`config.mk`:
```
export PLATFORM = asap7
export DESIGN_NAME = tmr_reint_sched_flat
export DESIGN_NICKNAME = d
export VERILOG_FILES = /design/src/rtl/tmr_reint_sched_if.sv /design/src/rtl/tmr_reint_sched.sv /design/src/flat_wrapper.sv
export SDC_FILE = /design/constraint.sdc
export NUM_CORES = 1
export LEC_CHECK = 0
export BUFFER_PORTS_ARGS = -buffer_cell BUFx2_ASAP7_75t_R
export CAP_MARGIN = 20
export CORE_MARGIN = 1
export CORE_UTILIZATION = 50
export CORNER = BC
export DETAILED_ROUTE_END_ITERATION = 12
export PLACE_DENSITY = 0.73
export SLEW_MARGIN = 0
export SYNTH_ARGS = -nofsm -noshare
export SYNTH_HDL_FRONTEND = slang
export SYNTH_SLANG_ARGS = --single-unit
```
`constraint.sdc`:
```
# times in ps, capacitances in fF
create_clock -name clk -period 370 [get_ports clk]
set_clock_uncertainty 15 [all_clocks]
set_input_delay 18.5 -clock clk [delete_from_list [all_inputs] [get_ports clk]]
set_output_delay 18.5 -clock clk [all_outputs]
set_load 0.5 [all_outputs]
```
`src/rtl/tmr_reint_sched_if.sv`:
```
`default_nettype none
// +----------------------------------------------------------------------+
// | tmr_reint_sched_if : control-unit / BIST side signals of the TMR      |
// | re-integration scheduler.                       rev 1.0               |
// +----------------------------------------------------------------------+
interface tmr_reint_sched_if;
    logic       active;
    logic [2:0] dis_mask;
    logic       test_ack;
    logic       test_done;
    logic       test_pass;
    logic       test_req;
    logic [2:0] test_sel;
    logic       test_abort;
    logic [2:0] reint;
    logic [2:0] retired;
    logic       busy;

    modport master (
        input  active, dis_mask, test_ack, test_done, test_pass,
        output test_req, test_sel, test_abort, reint, retired, busy
    );

    modport slave (
        output active, dis_mask, test_ack, test_done, test_pass,
        input  test_req, test_sel, test_abort, reint, retired, busy
    );
endinterface
`default_nettype wire

```
`src/rtl/tmr_reint_sched.sv`:
```
`default_nettype none
// +----------------------------------------------------------------------+
// | tmr_reint_sched : round-robin BIST scheduler that re-integrates or    |
// | retires disabled TMR modules.                   rev 1.0               |
// +----------------------------------------------------------------------+
module tmr_reint_sched #(
    parameter int PASS_NEEDED = 3,
    parameter int MAX_FAILS   = 4,
    parameter int COOLDOWN    = 16,
    parameter int TIMEOUT     = 64
) (
    input wire logic          clk,
    input wire logic          rst,
    tmr_reint_sched_if.master bus
);
    localparam int TMAX = (TIMEOUT > COOLDOWN) ? TIMEOUT : COOLDOWN;
    localparam int TW   = $clog2(TMAX + 1);
    localparam logic [TW-1:0] RUN_LAST  = TW'(TIMEOUT - 1);
    localparam logic [TW-1:0] COOL_LAST = TW'(COOLDOWN - 1);
    localparam logic [3:0]    PASS_LAST = 4'(PASS_NEEDED - 1);
    localparam logic [3:0]    FAIL_LAST = 4'(MAX_FAILS - 1);

    typedef enum logic [2:0] {
        IDLE = 3'd0,
        REQ  = 3'd1,
        RUN  = 3'd2,
        EVAL = 3'd3,
        COOL = 3'd4
    } state_t;

    state_t          state, state_nx;
    logic [1:0]      cur, rr_ptr, pick;
    logic            pick_ok;
    logic [TW-1:0]   timer;
    logic            res;
    logic [3:0]      pass_cnt [0:2];
    logic [3:0]      fail_cnt [0:2];
    logic [2:0]      retired_q;
    logic [2:0]      cand, cur_oh;
    logic            abort;
    logic            test_req, test_abort;
    logic [2:0]      test_sel, reint;

    assign cand   = bus.dis_mask & ~retired_q;
    assign cur_oh = 3'b001 << cur;
    assign abort  = ((state == REQ) || (state == RUN)) &&
                    (bus.active || !bus.dis_mask[cur]);

    // Scan from rr_ptr downwards in offset so the nearest candidate wins last.
    always_comb begin
        logic [2:0] sum;
        sum     = '0;
        pick    = rr_ptr;
        pick_ok = 1'b0;
        for (int k = 2; k >= 0; k--) begin
            sum = {1'b0, rr_ptr} + 3'(k);
            if (sum >= 3'd3) sum = sum - 3'd3;
            if (cand[sum[1:0]]) begin
                pick    = sum[1:0];
                pick_ok = 1'b1;
            end
        end
    end

    always_ff @(posedge clk or posedge rst) begin
        if (rst) state <= IDLE;
        else     state <= state_nx;
    end

    always_comb begin
        state_nx   = state;
        test_req   = 1'b0;
        test_sel   = 3'b000;
        test_abort = 1'b0;
        reint      = 3'b000;
        case (state)
            IDLE: if (!bus.active && pick_ok) state_nx = REQ;
            REQ: begin
                if (abort) begin
                    test_abort = 1'b1;
                    state_nx   = IDLE;
                end else begin
                    test_req = 1'b1;
                    test_sel = cur_oh;
                    if (bus.test_ack) state_nx = RUN;
                end
            end
            RUN: begin
                if (abort) begin
                    test_abort = 1'b1;
                    state_nx   = IDLE;
                end else begin
                    test_sel = cur_oh;
                    if (bus.test_done || (timer == RUN_LAST)) state_nx = EVAL;
                end
            end
            EVAL: begin
                state_nx = COOL;
                if (res && (pass_cnt[cur] == PASS_LAST) && bus.dis_mask[cur])
                    reint = cur_oh;
            end
            COOL: if (timer == COOL_LAST) state_nx = IDLE;
            default: state_nx = IDLE;
        endcase
    end

    always_ff @(posedge clk or posedge rst) begin
        if (rst) begin
            cur       <= 2'd0;
            rr_ptr    <= 2'd0;
            timer     <= '0;
            res       <= 1'b0;
            retired_q <= 3'b000;
            for (int i = 0; i < 3; i++) begin
                pass_cnt[i] <= 4'd0;
                fail_cnt[i] <= 4'd0;
            end
        end else begin
            case (state)
                IDLE: if (state_nx == REQ) cur <= pick;
                REQ:  timer <= '0;
                RUN: begin
                    timer <= timer + 1'b1;
                    res   <= bus.test_done & bus.test_pass;
                end
                EVAL: begin
                    timer  <= '0;
                    rr_ptr <= (cur == 2'd2) ? 2'd0 : cur + 2'd1;
                    if (res) begin
                        fail_cnt[cur] <= 4'd0;
                        if (pass_cnt[cur] == PASS_LAST) pass_cnt[cur] <= 4'd0;
                        else                            pass_cnt[cur] <= pass_cnt[cur] + 4'd1;
                    end else begin
                        pass_cnt[cur] <= 4'd0;
                        if (fail_cnt[cur] == FAIL_LAST) begin
                            fail_cnt[cur]  <= 4'd0;
                            retired_q[cur] <= 1'b1;
                        end else begin
                            fail_cnt[cur] <= fail_cnt[cur] + 4'd1;
                        end
                    end
                end
                COOL: timer <= timer + 1'b1;
                default: timer <= '0;
            endcase
        end
    end

    assign bus.test_req   = test_req;
    assign bus.test_sel   = test_sel;
    assign bus.test_abort = test_abort;
    assign bus.reint      = reint;
    assign bus.retired    = retired_q;
    assign bus.busy       = (state != IDLE);
endmodule
`default_nettype wire

```
`src/flat_wrapper.sv`:
```
// flat-port wrapper written by rule: the top's interface ports become plain ports
module tmr_reint_sched_flat 
#(
    parameter int PASS_NEEDED = 3,
    parameter int MAX_FAILS   = 4,
    parameter int COOLDOWN    = 16,
    parameter int TIMEOUT     = 64
)
  (clk, rst, bus_active, bus_dis_mask, bus_test_ack, bus_test_done, bus_test_pass, bus_test_req, bus_test_sel, bus_test_abort, bus_reint, bus_retired, bus_busy);
  tmr_reint_sched_if bus_i ();
  input wire logic clk;
  input wire logic rst;
  input wire logic [$bits(bus_i.active)-1:0] bus_active;
  input wire logic [$bits(bus_i.dis_mask)-1:0] bus_dis_mask;
  input wire logic [$bits(bus_i.test_ack)-1:0] bus_test_ack;
  input wire logic [$bits(bus_i.test_done)-1:0] bus_test_done;
  input wire logic [$bits(bus_i.test_pass)-1:0] bus_test_pass;
  output wire logic [$bits(bus_i.test_req)-1:0] bus_test_req;
  output wire logic [$bits(bus_i.test_sel)-1:0] bus_test_sel;
  output wire logic [$bits(bus_i.test_abort)-1:0] bus_test_abort;
  output wire logic [$bits(bus_i.reint)-1:0] bus_reint;
  output wire logic [$bits(bus_i.retired)-1:0] bus_retired;
  output wire logic [$bits(bus_i.busy)-1:0] bus_busy;
  assign bus_i.active = bus_active;
  assign bus_i.dis_mask = bus_dis_mask;
  assign bus_i.test_ack = bus_test_ack;
  assign bus_i.test_done = bus_test_done;
  assign bus_i.test_pass = bus_test_pass;
  assign bus_test_req = bus_i.test_req;
  assign bus_test_sel = bus_i.test_sel;
  assign bus_test_abort = bus_i.test_abort;
  assign bus_reint = bus_i.reint;
  assign bus_retired = bus_i.retired;
  assign bus_busy = bus_i.busy;
  tmr_reint_sched #(.PASS_NEEDED(PASS_NEEDED), .MAX_FAILS(MAX_FAILS), .COOLDOWN(COOLDOWN), .TIMEOUT(TIMEOUT)) u_core (.clk(clk), .rst(rst), .bus(bus_i));
endmodule
```
==> results of run 1 <==
-- how the worst max path moves through the flow --
stage,end
detailed placement,bus_reint[2]
finish,bus_reint[2]
global route,bus_reint[2]
floorplan,u_core.bus.retired[1]
CTS,bus_reint[2]
global placement,bus_reint[2]
-- per-layer routing --
metal	global-route usage, %	vias to the layer above
M2	18.95	1521
M5	1.238	0
M3	16.27	169
M7	0	-
M6	0	0
M4	2.200	13
M1	-	1034
-- worst max-delay path: cells and delay by family (launching register included) --
kind,cells,cell delay (ps)
AND/OR/NAND/NOR,4,95
flip-flops,1,70
buffers and inverters,2,67
AO/OA/AOI/OAI,1,34
-- synth_stat cells --
cell         count
OA222x2          3
BUFx3            3
AO32x1           4
TIEHIx1          1
AO31x2           1
NAND2x1         16
DFFASRHQNx1     42
BUFx12f          1
INVx2            1
OA22x2           3
XNOR2x2          5
OR3x2            1
OA21x2          12
NAND3x1          1
BUFx6f           1
AND2x2          20
OR2x2            8
AO22x1           1
OAI22x1          1
AND2x4           1
BUFx2            6
INVx1           37
AND3x1          17
AOI21x1          3
OR4x1            4
OAI21x1          5
NOR2x2           1
XOR2x2           1
OR3x1            7
AOI211x1         1
AO21x1          34
NOR2x1          24
AND3x2           1
AO221x1          1
OA211x2          9
AND4x1           2
-- per-stage QoR --
stage	cell area [um2]	utilization, %	hold slack, ps	setup WS [ps]
6_report	43.01	59.85	-0.6731	28.21
2_1_floorplan	39.26	-	5.465	154.5
5_1_grt	43.01	59.85	0.7749	19.48
3_5_place_dp	41.60	57.88	19.50	78.20
4_1_cts	43.01	59.85	1.081	30.30
3_3_place_gp	41.60	57.88	19.37	81.18
-- power by group through the flow --
stage	logic [W]	clock network, W	registers [W]
2_1_floorplan	0.000292	0	0.000186
3_3_place_gp	0.000287	0	0.000207
3_5_place_dp	0.000288	0	0.000207
4_1_cts	0.000292	0.0000922	0.000203
5_1_grt	0.000307	0.0000961	0.000207
6_report	0.000293	0.0000909	0.000204
-- repair_timing --
| item | in CTS | in global routing |
|---|---|---|
| hold buffers | 10 | 0 |
| endpoints found under the setup margin | 0 | 0 |
| hold endpoints to repair | 46 | 0 |
| setup buffers | 0 | 0 |
-- state kept, by name, indices dropped and copies added, names as in the netlist --
| signal | count |
|---|---|
| u_core.timer | 7 |
| u_core.pass_cnt | 12 |
| u_core.state | 3 |
| u_core.cur | 2 |
| u_core.fail_cnt | 12 |
| u_core.bus.retired | 3 |
| u_core.res | 1 |
| u_core.rr_ptr | 2 |
-- cells by family (layout without fill, tap and decap cells) --
family | after synthesis | in the layout | synth area share [%]
flip-flops | 42 | 42 | 42.49
XOR/XNOR | 6 | 6 | 2.568
other | 1 | 42 | 0.1167
AND/OR/NAND/NOR | 103 | 103 | 24.86
AO/OA/AOI/OAI | 78 | 78 | 22.53
buffers and inverters | 49 | 78 | 7.432
-- final cells by class --
cell class              count  area (um2)
tie cells                  42       1.837
clock buffers               6      0.5395
inverters                  38       1.677
multi-input cells         187       18.72
well taps                  62       1.808
repair buffers             32       2.362
fillers                   417       28.85
flip-flops and latches     42       15.92
clock inverters             2      0.1458
==> summary.md, run 1 <==
| Metric | Value |
|---|---|
| Detailed Routing Iterations Pass 1 | 2 |
| Period utilisation layout | 92.38% |
| Worst skew pair latency | 40 ps |
| Reg-to-reg startpoint | u_core.cur[1] |
| DRT M2 WL | 281 um |
| Chip Height | 10.66 um |
| Vias/cell | 6.659 |
| Pwr per Cell Area | 13670 nW/um2 |
| Finished Layout Cells | 411 |
| CP arrival | 308 ps |
| FF+latch count, synth | 42 |
| CTS sink cnt | 42 |
| Die Area | 113.6 um2 |
| Crit Path Max Fanout | 13 |
| Critical path's slowest cell | DFFASRHQNx1 |
| R2R cell count | 7 |
| Post-layout min period | 341.8 ps |
| Routed M3 length | 347 um |
| Failing checks | negative hold slack |
| Max_cap viols | 0 |
| Area grow syn2layout | 14.78% |
| Htree depth | 2 |
| Hold Crit Class | in -> async |
| Global route overflow | 0 |
| Most frequent cells in the layout | 42 x DFFASRHQNx1, 42 x TIEHIx1, 37 x INVx1 |
| Clock Power Share | 15.5% |
| Status | finished, violations left |
| Slew Viols, Final | 0 |
| Layout cell share with drive strength beyond 1 | 30.66% |
| Slew margin rel. | 69.35% |
| Kind of critical path | reg -> out |
| Die Wd | 10.66 um |
| RSZ-0062 raised after global routing | false |
| # rows | 31 |
| Routed WL per cell | 1.723 um |
| Combinational share of power | 49.9% |
| Final hold violation count | 3 |
| Startpoint Class | flip-flop |
| Gate Count Post-Synth | 279 |
| Sw Share | 42.06% |
| Synth Warn # | 1 |
| I/O Buffers | 20 |
| Vias | 2737 |
| Pin count of the biggest net entering global routing | 43 |
| Final setup fails | 0 |
| Overall Power | 0.0005879 W |
| CP cell instances | INVx1, AND3x1, OA222x2, NAND3x1, OR4x1, NOR2x1, BUFx2 |
| Max layer used | M5 |
| Critical Path End Type | output pin |
| Mean post-synth cell area | 0.1343 um2 |
| Worst hold slack | -0.6731 ps |
| Core Box Area | 71.86 um2 |
| Placer Congestion | 0.5440 |
| Worst vdd ir | 3.566 mV |
| Area contributors post-synth | DFFASRHQNx1 42%, AO21x1 7.9%, NOR2x1 5.6%, AND2x2 4.7%, INVx1 4.3% |
| First-pass GRT wire length | 1.158 mm |
| Req. time, crit path | 337 ps |
| DR WL M4 | 69 um |
| Starting density of the core | 52.14% |
| Fin nets | 357 |
| Sequential share of the synthesized area | 42.49% |
| Final HPWL DP | 502.7 um |
| Sw Pwr | 0.0002473 W |
| Synth area leader | DFFASRHQNx1 |
| Antenna diodes | 0 |
| CTS root buffer | BUFx2 |
| Internal power | 0.0003406 W |
| Synth top area share | 42.49% |
| R2R Setup Slk | 90 ps |
| Largest stage delay, worst path | 70 ps |
| Count of cell types in the netlist | 36 |
| LEAKAGE | 21.42 nW |
| Post_cts resized | 0 |
| Boundary Pins | 21 |
| Clock Path Buffers | 2 |
| Total track usage | 7.939% |
| DRT Wirelength | 708 um |
| Reg power frac | 34.6% |
| Clock buffer count from CTS | 5 |
| Worst-Margin Slew | 98.07 ps |
| Antenna Nets Post-Route | 0 |
| DRC Markers | 0 |
| FMAX | 2926 MHz |
| Initial DRC count | 60 |
| Worst-path clk slew | 30 ps |
| CTS tree | built |
| Setup TNS | 0 ps |
| Number of global-route vias before repair | 2508 |
| Placed Cells | 393 |
| Worst r2r dst | u_core.state[0] |
| Critical path startpoint | u_core.cur[1] |
| Post-Syn Area | 37.47 um2 |
(Power assumes the default switching activity.)
==> run 2: changes to the inputs <==
REMOVE_ABC_BUFFERS = 1   (was unset)
==> run 2 against run 1 <==
  * The flow now finishes without violations
  * Combinational power about the same
  * Sequential share of layout area decreased by 0.47 points
  * Via count decreased by 2.0%
  * Sequential power about the same
  * Largest cell class unchanged
  * Core utilization increased by 0.77 points
  * Highest routed layer unchanged
  * Non-clock buffer count increased by 3
==> summary.md, run 2 (synthesis results as in run 1) <==
| Metric | Value |
|---|---|
| # hold bufs at CTS | 12 (was 10) |
| Final HPWL DP | 496.5 um (was 502.7 um) |
| Final setup fails | 0 (unchanged) |
| FMAX | 2957 MHz (was 2926 MHz) |
| Critical path startpoint | u_core.cur[1] (unchanged) |
| Setup slack at placement | 81.51 ps (was 78.20 ps) |
| Kind of critical path | reg -> out (unchanged) |
| Routed WL per cell | 1.633 um (was 1.723 um) |
| Worst-Margin Slew | 98.88 ps (was 98.07 ps) |
| Pin count of the biggest net entering global routing | 23 (was 43) |
| # rows | 31 (unchanged) |
| Status | finished clean (was finished, violations left) |
| Top flop regs | u_core.fail_cnt: 12 flops, u_core.pass_cnt: 12 flops, u_core.timer: 7 flops (unchanged) |
| Req. time, crit path | 337 ps (about the same) |
| Final core occ | 60.62% (was 59.85%) |
| Total track usage | 7.594% (was 7.939%) |
| Startpoint Class | flip-flop (unchanged) |
| Chip Height | 10.66 um (unchanged) |
| Die Wd | 10.66 um (unchanged) |
| DRC Markers | 0 (unchanged) |
| Placer Congestion | 0.5335 (was 0.5440) |
| Area grow syn2layout | 16.26% (was 14.78%) |
| Final worst setup slack | 31.80 ps (was 28.21 ps) |
| Starting density of the core | 52.14% (unchanged) |
| Vias | 2682 (was 2737) |
| Htree depth | 2 (unchanged) |
| Setup TNS | 0 ps (unchanged) |
| Worst-path clk slew | 28 ps (was 30 ps) |
| Crit path buf inv count | 2 (unchanged) |
| Worst vdd ir | 3.347 mV (was 3.566 mV) |
| Number of global-route vias before repair | 2412 (was 2508) |
| Min-delay src | bus_dis_mask[2] |
| Post_cts resized | 0 (unchanged) |
| Worst skew pair latency | 41 ps (was 40 ps) |
| Period utilisation layout | 91.41% (was 92.38%) |
| Largest stage delay, worst path | 69 ps (was 70 ps) |
| Boundary Pins | 21 (unchanged) |
| Post-layout min period | 338.2 ps (was 341.8 ps) |
| Critical Path End Type | output pin (unchanged) |
| Die Area | 113.6 um2 (unchanged) |
| FILL cells | 395 (was 417) |
| Initial DRC count | 38 (was 60) |
| R2R Setup Slk | 93 ps (was 90 ps) |
| Global route overflow | 0 (unchanged) |
| Reg-to-reg startpoint | u_core.cur[1] (unchanged) |
| I/O Buffers | 20 (unchanged) |
| Max_cap viols | 0 (unchanged) |
| DRT Wirelength | 676 um (was 708 um) |
| CP arrival | 305 ps (was 308 ps) |
| Critical path's slowest cell | DFFASRHQNx1 (unchanged) |
| Area of the multi-input gates | 18.72 um2 (unchanged) |
| Delay-heaviest family, CP | simple AND/OR/NAND/NOR gates (unchanged) |
| Sequential Area | 15.92 um2 (unchanged) |
| CTS tree | built (unchanged) |
| Detailed Routing Iterations Pass 1 | 2 (unchanged) |
| Slew margin rel. | 69.10% (was 69.35%) |
| Post-CTS setup buffer count | 0 (unchanged) |
| Antenna Nets Post-Route | 0 (unchanged) |
| CP cell instances | INVx1, AND3x1, OA222x2, NAND3x1, OR4x1, NOR2x1, BUFx2 (unchanged) |
| Clock Path Buffers | 2 (unchanged) |
| Final hold violation count | 0 (was 3) |
| Slew Viols, Final | 0 (unchanged) |
| Crit Path Max Fanout | 13 (unchanged) |
| RSZ-0062 raised after global routing | false (unchanged) |
| Hold Crit Class | in -> reg (was in -> async) |
| Vias/cell | 6.478 (was 6.659) |
| Most frequent cells in the layout | 42 x DFFASRHQNx1, 42 x TIEHIx1, 38 x BUFx2 (was 42 x DFFASRHQNx1, 42 x TIEHIx1, 37 x INVx1) |
| Fin nets | 360 (was 357) |
| LEAKAGE | 21.94 nW (was 21.42 nW) |
| Pwr per Cell Area | 13330 nW/um2 (was 13670 nW/um2) |
| First-pass GRT wire length | 1.110 mm (was 1.158 mm) |
| Layout cell share with drive strength beyond 1 | 31.25% (was 30.66%) |
| Clock buffer count from CTS | 5 (unchanged) |
| Core Box Area | 71.86 um2 (unchanged) |
| CTS root buffer | BUFx2 (unchanged) |
| CTS sink cnt | 42 (unchanged) |
| Antenna diodes | 0 (unchanged) |
run 2: cell count changes in the layout (fill, tap and decap cells not counted), sizes merged:
cell,previous run,this run
BUF,38,41
run 2: per-layer routing:
| metal | GRT usage [%] | wire [um] | up-vias |
|---|---|---|---|
| M1 | - | - | 1040 |
| M2 | 17.77 | 272 | 1489 |
| M3 | 15.13 | 333 | 138 |
| M4 | 2.452 | 56 | 15 |
| M5 | 1.763 | 13 | 0 |
| M6 | 0 | 0 | 0 |
| M7 | 0 | 0 | - |
run 2: through the flow:
stage               total power [W]  hold slack, ps  std cells  cell area, um2
finish                    0.0005808           1.569        414           43.57
global route              0.0006028          0.8029        414           43.57
CTS                       0.0005816          0.6846        414           43.57
detailed placement        0.0004964           19.08        394           42.09
global placement          0.0004925           19.02        392           41.51
floorplan                 0.0004574           5.465        309           38.16
run 2: report_power, final:
part / switching [W] / total [W] / internal (W)
combinational: 0.000147 / 0.000295 / 0.000147
clock: 0.0000575 / 0.0000827 / 0.0000251
sequential: 0.0000414 / 0.000203 / 0.000162
run 2: final cells by class:
cell class | count | area share (%)
timing repair buffer | 35 | 6.894
tie | 42 | 4.217
tap | 62 | 4.150
clock buffer | 6 | 1.004
inverter | 38 | 3.849
sequential | 42 | 36.55
clock inverter | 2 | 0.3681
multi-input combinational | 187 | 42.97
run 2: worst register-to-register path, stage delays in order (launching register included):
cell and delay, ps:
DFFASRHQNx1 69, INVx1 53, AND2x4 28, AO22x1 24, AND2x2 21, AND3x2 23, AO221x1 21, BUFx2 13
run 2: path summary, 6_finish.rpt:
check | cells past startpoint | to
min in group asynchronous | 6 | u_core.fail_cnt[3]
max | 7 | bus_reint[2]
max in group asynchronous | 7 | u_core.cur[1]
min | 4 | u_core.cur[0]
max reg2reg | 7 | u_core.state[0]
min reg2reg | 1 | u_core.bus.retired[0]
==> run 3: changes to the inputs <==
RECOVER_POWER = 25   (was unset)
REMOVE_ABC_BUFFERS = unset   (was 1)
==> run 3 against run 2 <==
  * Clock-buffer cell count unchanged
  * Sequential cell count unchanged
  * Setup slack got worse by 3.8 ps
  * Clock power increased by 9.8%
  * Die area unchanged
  * Critical path type unchanged
==> summary.md, run 3 (synthesis results as in run 1) <==
| Metric | Value |
|---|---|
| Worst vdd ir | 3.563 mV (was 3.347 mV) |
| Max_cap viols | 0 (unchanged) |
| Die Wd | 10.66 um (unchanged) |
| Routed WL per cell | 1.727 um (was 1.633 um) |
| FMAX | 2924 MHz (was 2957 MHz) |
| Status | finished clean (unchanged) |
| Crit Path Max Fanout | 13 (unchanged) |
| Final core occ | 59.83% (was 60.62%) |
| Number of global-route vias before repair | 2508 (was 2412) |
| Worst-path clk slew | 29 ps (was 28 ps) |
| Post-layout min period | 342.0 ps (was 338.2 ps) |
| Total track usage | 7.939% (was 7.594%) |
| Period utilisation layout | 92.43% (was 91.41%) |
| Slew margin rel. | 57.05% (was 69.10%) |
| Final setup fails | 0 (unchanged) |
| Setup TNS | 0 ps (unchanged) |
| CTS tree | built (unchanged) |
| Critical path startpoint | u_core.cur[1] (unchanged) |
| Starting density of the core | 52.14% (unchanged) |
| Slew Viols, Final | 0 (unchanged) |
| Worst hold slack | 1.184 ps (was 1.569 ps) |
| DRT Wirelength | 710 um (was 676 um) |
| Antenna Nets Post-Route | 0 (unchanged) |
| CTS root buffer | BUFx2 (unchanged) |
| Post-CTS setup buffer count | 0 (unchanged) |
| Layout cell share with drive strength beyond 1 | 30.66% (was 31.25%) |
| Global route overflow | 0 (unchanged) |
| # rows | 31 (unchanged) |
| Placed Cells | 393 (was 394) |
| Final worst setup slack | 28.00 ps (was 31.80 ps) |
| LEAKAGE | 21.40 nW (was 21.94 nW) |
| Clock Path Buffers | 2 (unchanged) |
| Area grow syn2layout | 14.75% (was 16.26%) |
| Placer Congestion | 0.5440 (was 0.5335) |
| Detailed Routing Iterations Pass 1 | 2 (unchanged) |
| CTS sink cnt | 42 (unchanged) |
| DR WL M4 | 75 um (was 56 um) |
| DRC Markers | 0 (unchanged) |
| Pin count of the biggest net entering global routing | 43 (was 23) |
| Core Box Area | 71.86 um2 (unchanged) |
| I/O Buffers | 20 (unchanged) |
| Final HPWL DP | 502.7 um (was 496.5 um) |
| Req. time, crit path | 337 ps (about the same) |
| Min-delay src | bus_dis_mask[2] (unchanged) |
| Pwr per Cell Area | 13670 nW/um2 (was 13330 nW/um2) |
| Setup slack at placement | 78.20 ps (was 81.51 ps) |
| Hold Crit Class | in -> reg (unchanged) |
| Die Area | 113.6 um2 (unchanged) |
| Vias/cell | 6.696 (was 6.478) |
| Vias | 2752 (was 2682) |
| Antenna diodes | 0 (unchanged) |
| Boundary Pins | 21 (unchanged) |
| Kind of critical path | reg -> out (unchanged) |
| First-pass GRT wire length | 1.158 mm (was 1.110 mm) |
| CP arrival | 309 ps (was 305 ps) |
| DRT M2 WL | 278 um (was 272 um) |
| Startpoint Class | flip-flop (unchanged) |
| Finished Layout Cells | 411 (was 414) |
| RSZ-0062 raised after global routing | false (unchanged) |
| Worst skew pair latency | 40 ps (was 41 ps) |
| Chip Height | 10.66 um (unchanged) |
| Worst-Margin Slew | 137.4 ps (was 98.88 ps) |
| Reg-to-reg startpoint | u_core.cur[1] (unchanged) |
| Routed M3 length | 347 um (was 333 um) |
| Htree depth | 2 (unchanged) |
| Most frequent cells in the layout | 42 x DFFASRHQNx1, 42 x TIEHIx1, 37 x INVx1 (was 42 x DFFASRHQNx1, 42 x TIEHIx1, 38 x BUFx2) |
| Critical Path End Type | output pin (unchanged) |
| Initial DRC count | 56 (was 38) |
| Final hold violation count | 0 (unchanged) |
| Top flop regs | u_core.fail_cnt: 12 flops, u_core.pass_cnt: 12 flops, u_core.timer: 7 flops (unchanged) |
| Fin nets | 357 (was 360) |
| Clock buffer count from CTS | 5 (unchanged) |
[run 3: worst max-delay path, stage by stage, from the launching register on]
cell and delay (ps):
DFFASRHQNx1 70, INVx1 52, AND3x1 37, OA222x2 34
NAND3x1 9, OR4x1 37, NOR2x1 12, BUFx2 15
[run 3: report_power, final]
part	internal [W]	total (W)	switching, W
clock network	0.0000336	0.0000908	0.0000572
registers	0.000162	0.000204	0.0000417
logic	0.000145	0.000293	0.000148
[run 3: worst paths after layout]
path | end | slack (ps) | cells past startpoint
worst max-delay path | bus_reint[2] | 28 | 7
worst min-delay path | u_core.cur[0] | 1 | 4
worst max register to register | u_core.state[0] | 91 | 7
worst min register to register | u_core.bus.retired[0] | 28 | 1
max in group asynchronous | u_core.cur[1] | 297 | 4
min in group asynchronous | u_core.fail_cnt[5] | 14 | 4
[run 3: timing repair]
| item | in CTS | in global routing |
|---|---|---|
| hold buffers | 10 | 0 |
| endpoints found under the hold margin | 46 | 0 |
| gates resized for setup | 0 | 0 |
[run 3: per-stage QoR]
step	instance area [um2]	power, W
after global placement	41.60	0.0004934
after CTS	43.01	0.0005880
after detailed placement	41.60	0.0004953
final	43.00	0.0005876
after global routing	43.00	0.0006097
after floorplan	39.26	0.0004790
[run 3: metal layers]
layer / GRT usage, % / up-vias / part of all wire, %
M6: 0 / 0 / 0
M1: - / 1034 / -
M7: 0 / - / 0
M5: 1.238 / 0 / 1.3
M3: 16.27 / 191 / 49
M2: 18.95 / 1514 / 39
M4: 2.200 / 13 / 11
[run 3: layout make-up]
class | instances | area [um2]
Fill cell | 417 | 28.87
Multi-Input combinational cell | 187 | 18.72
Sequential cell | 42 | 15.92
Tie cell | 42 | 1.837
Timing Repair Buffer | 32 | 2.347
Inverter | 38 | 1.677
Clock inverter | 2 | 0.1458
Tap cell | 62 | 1.808
Clock buffer | 6 | 0.5395
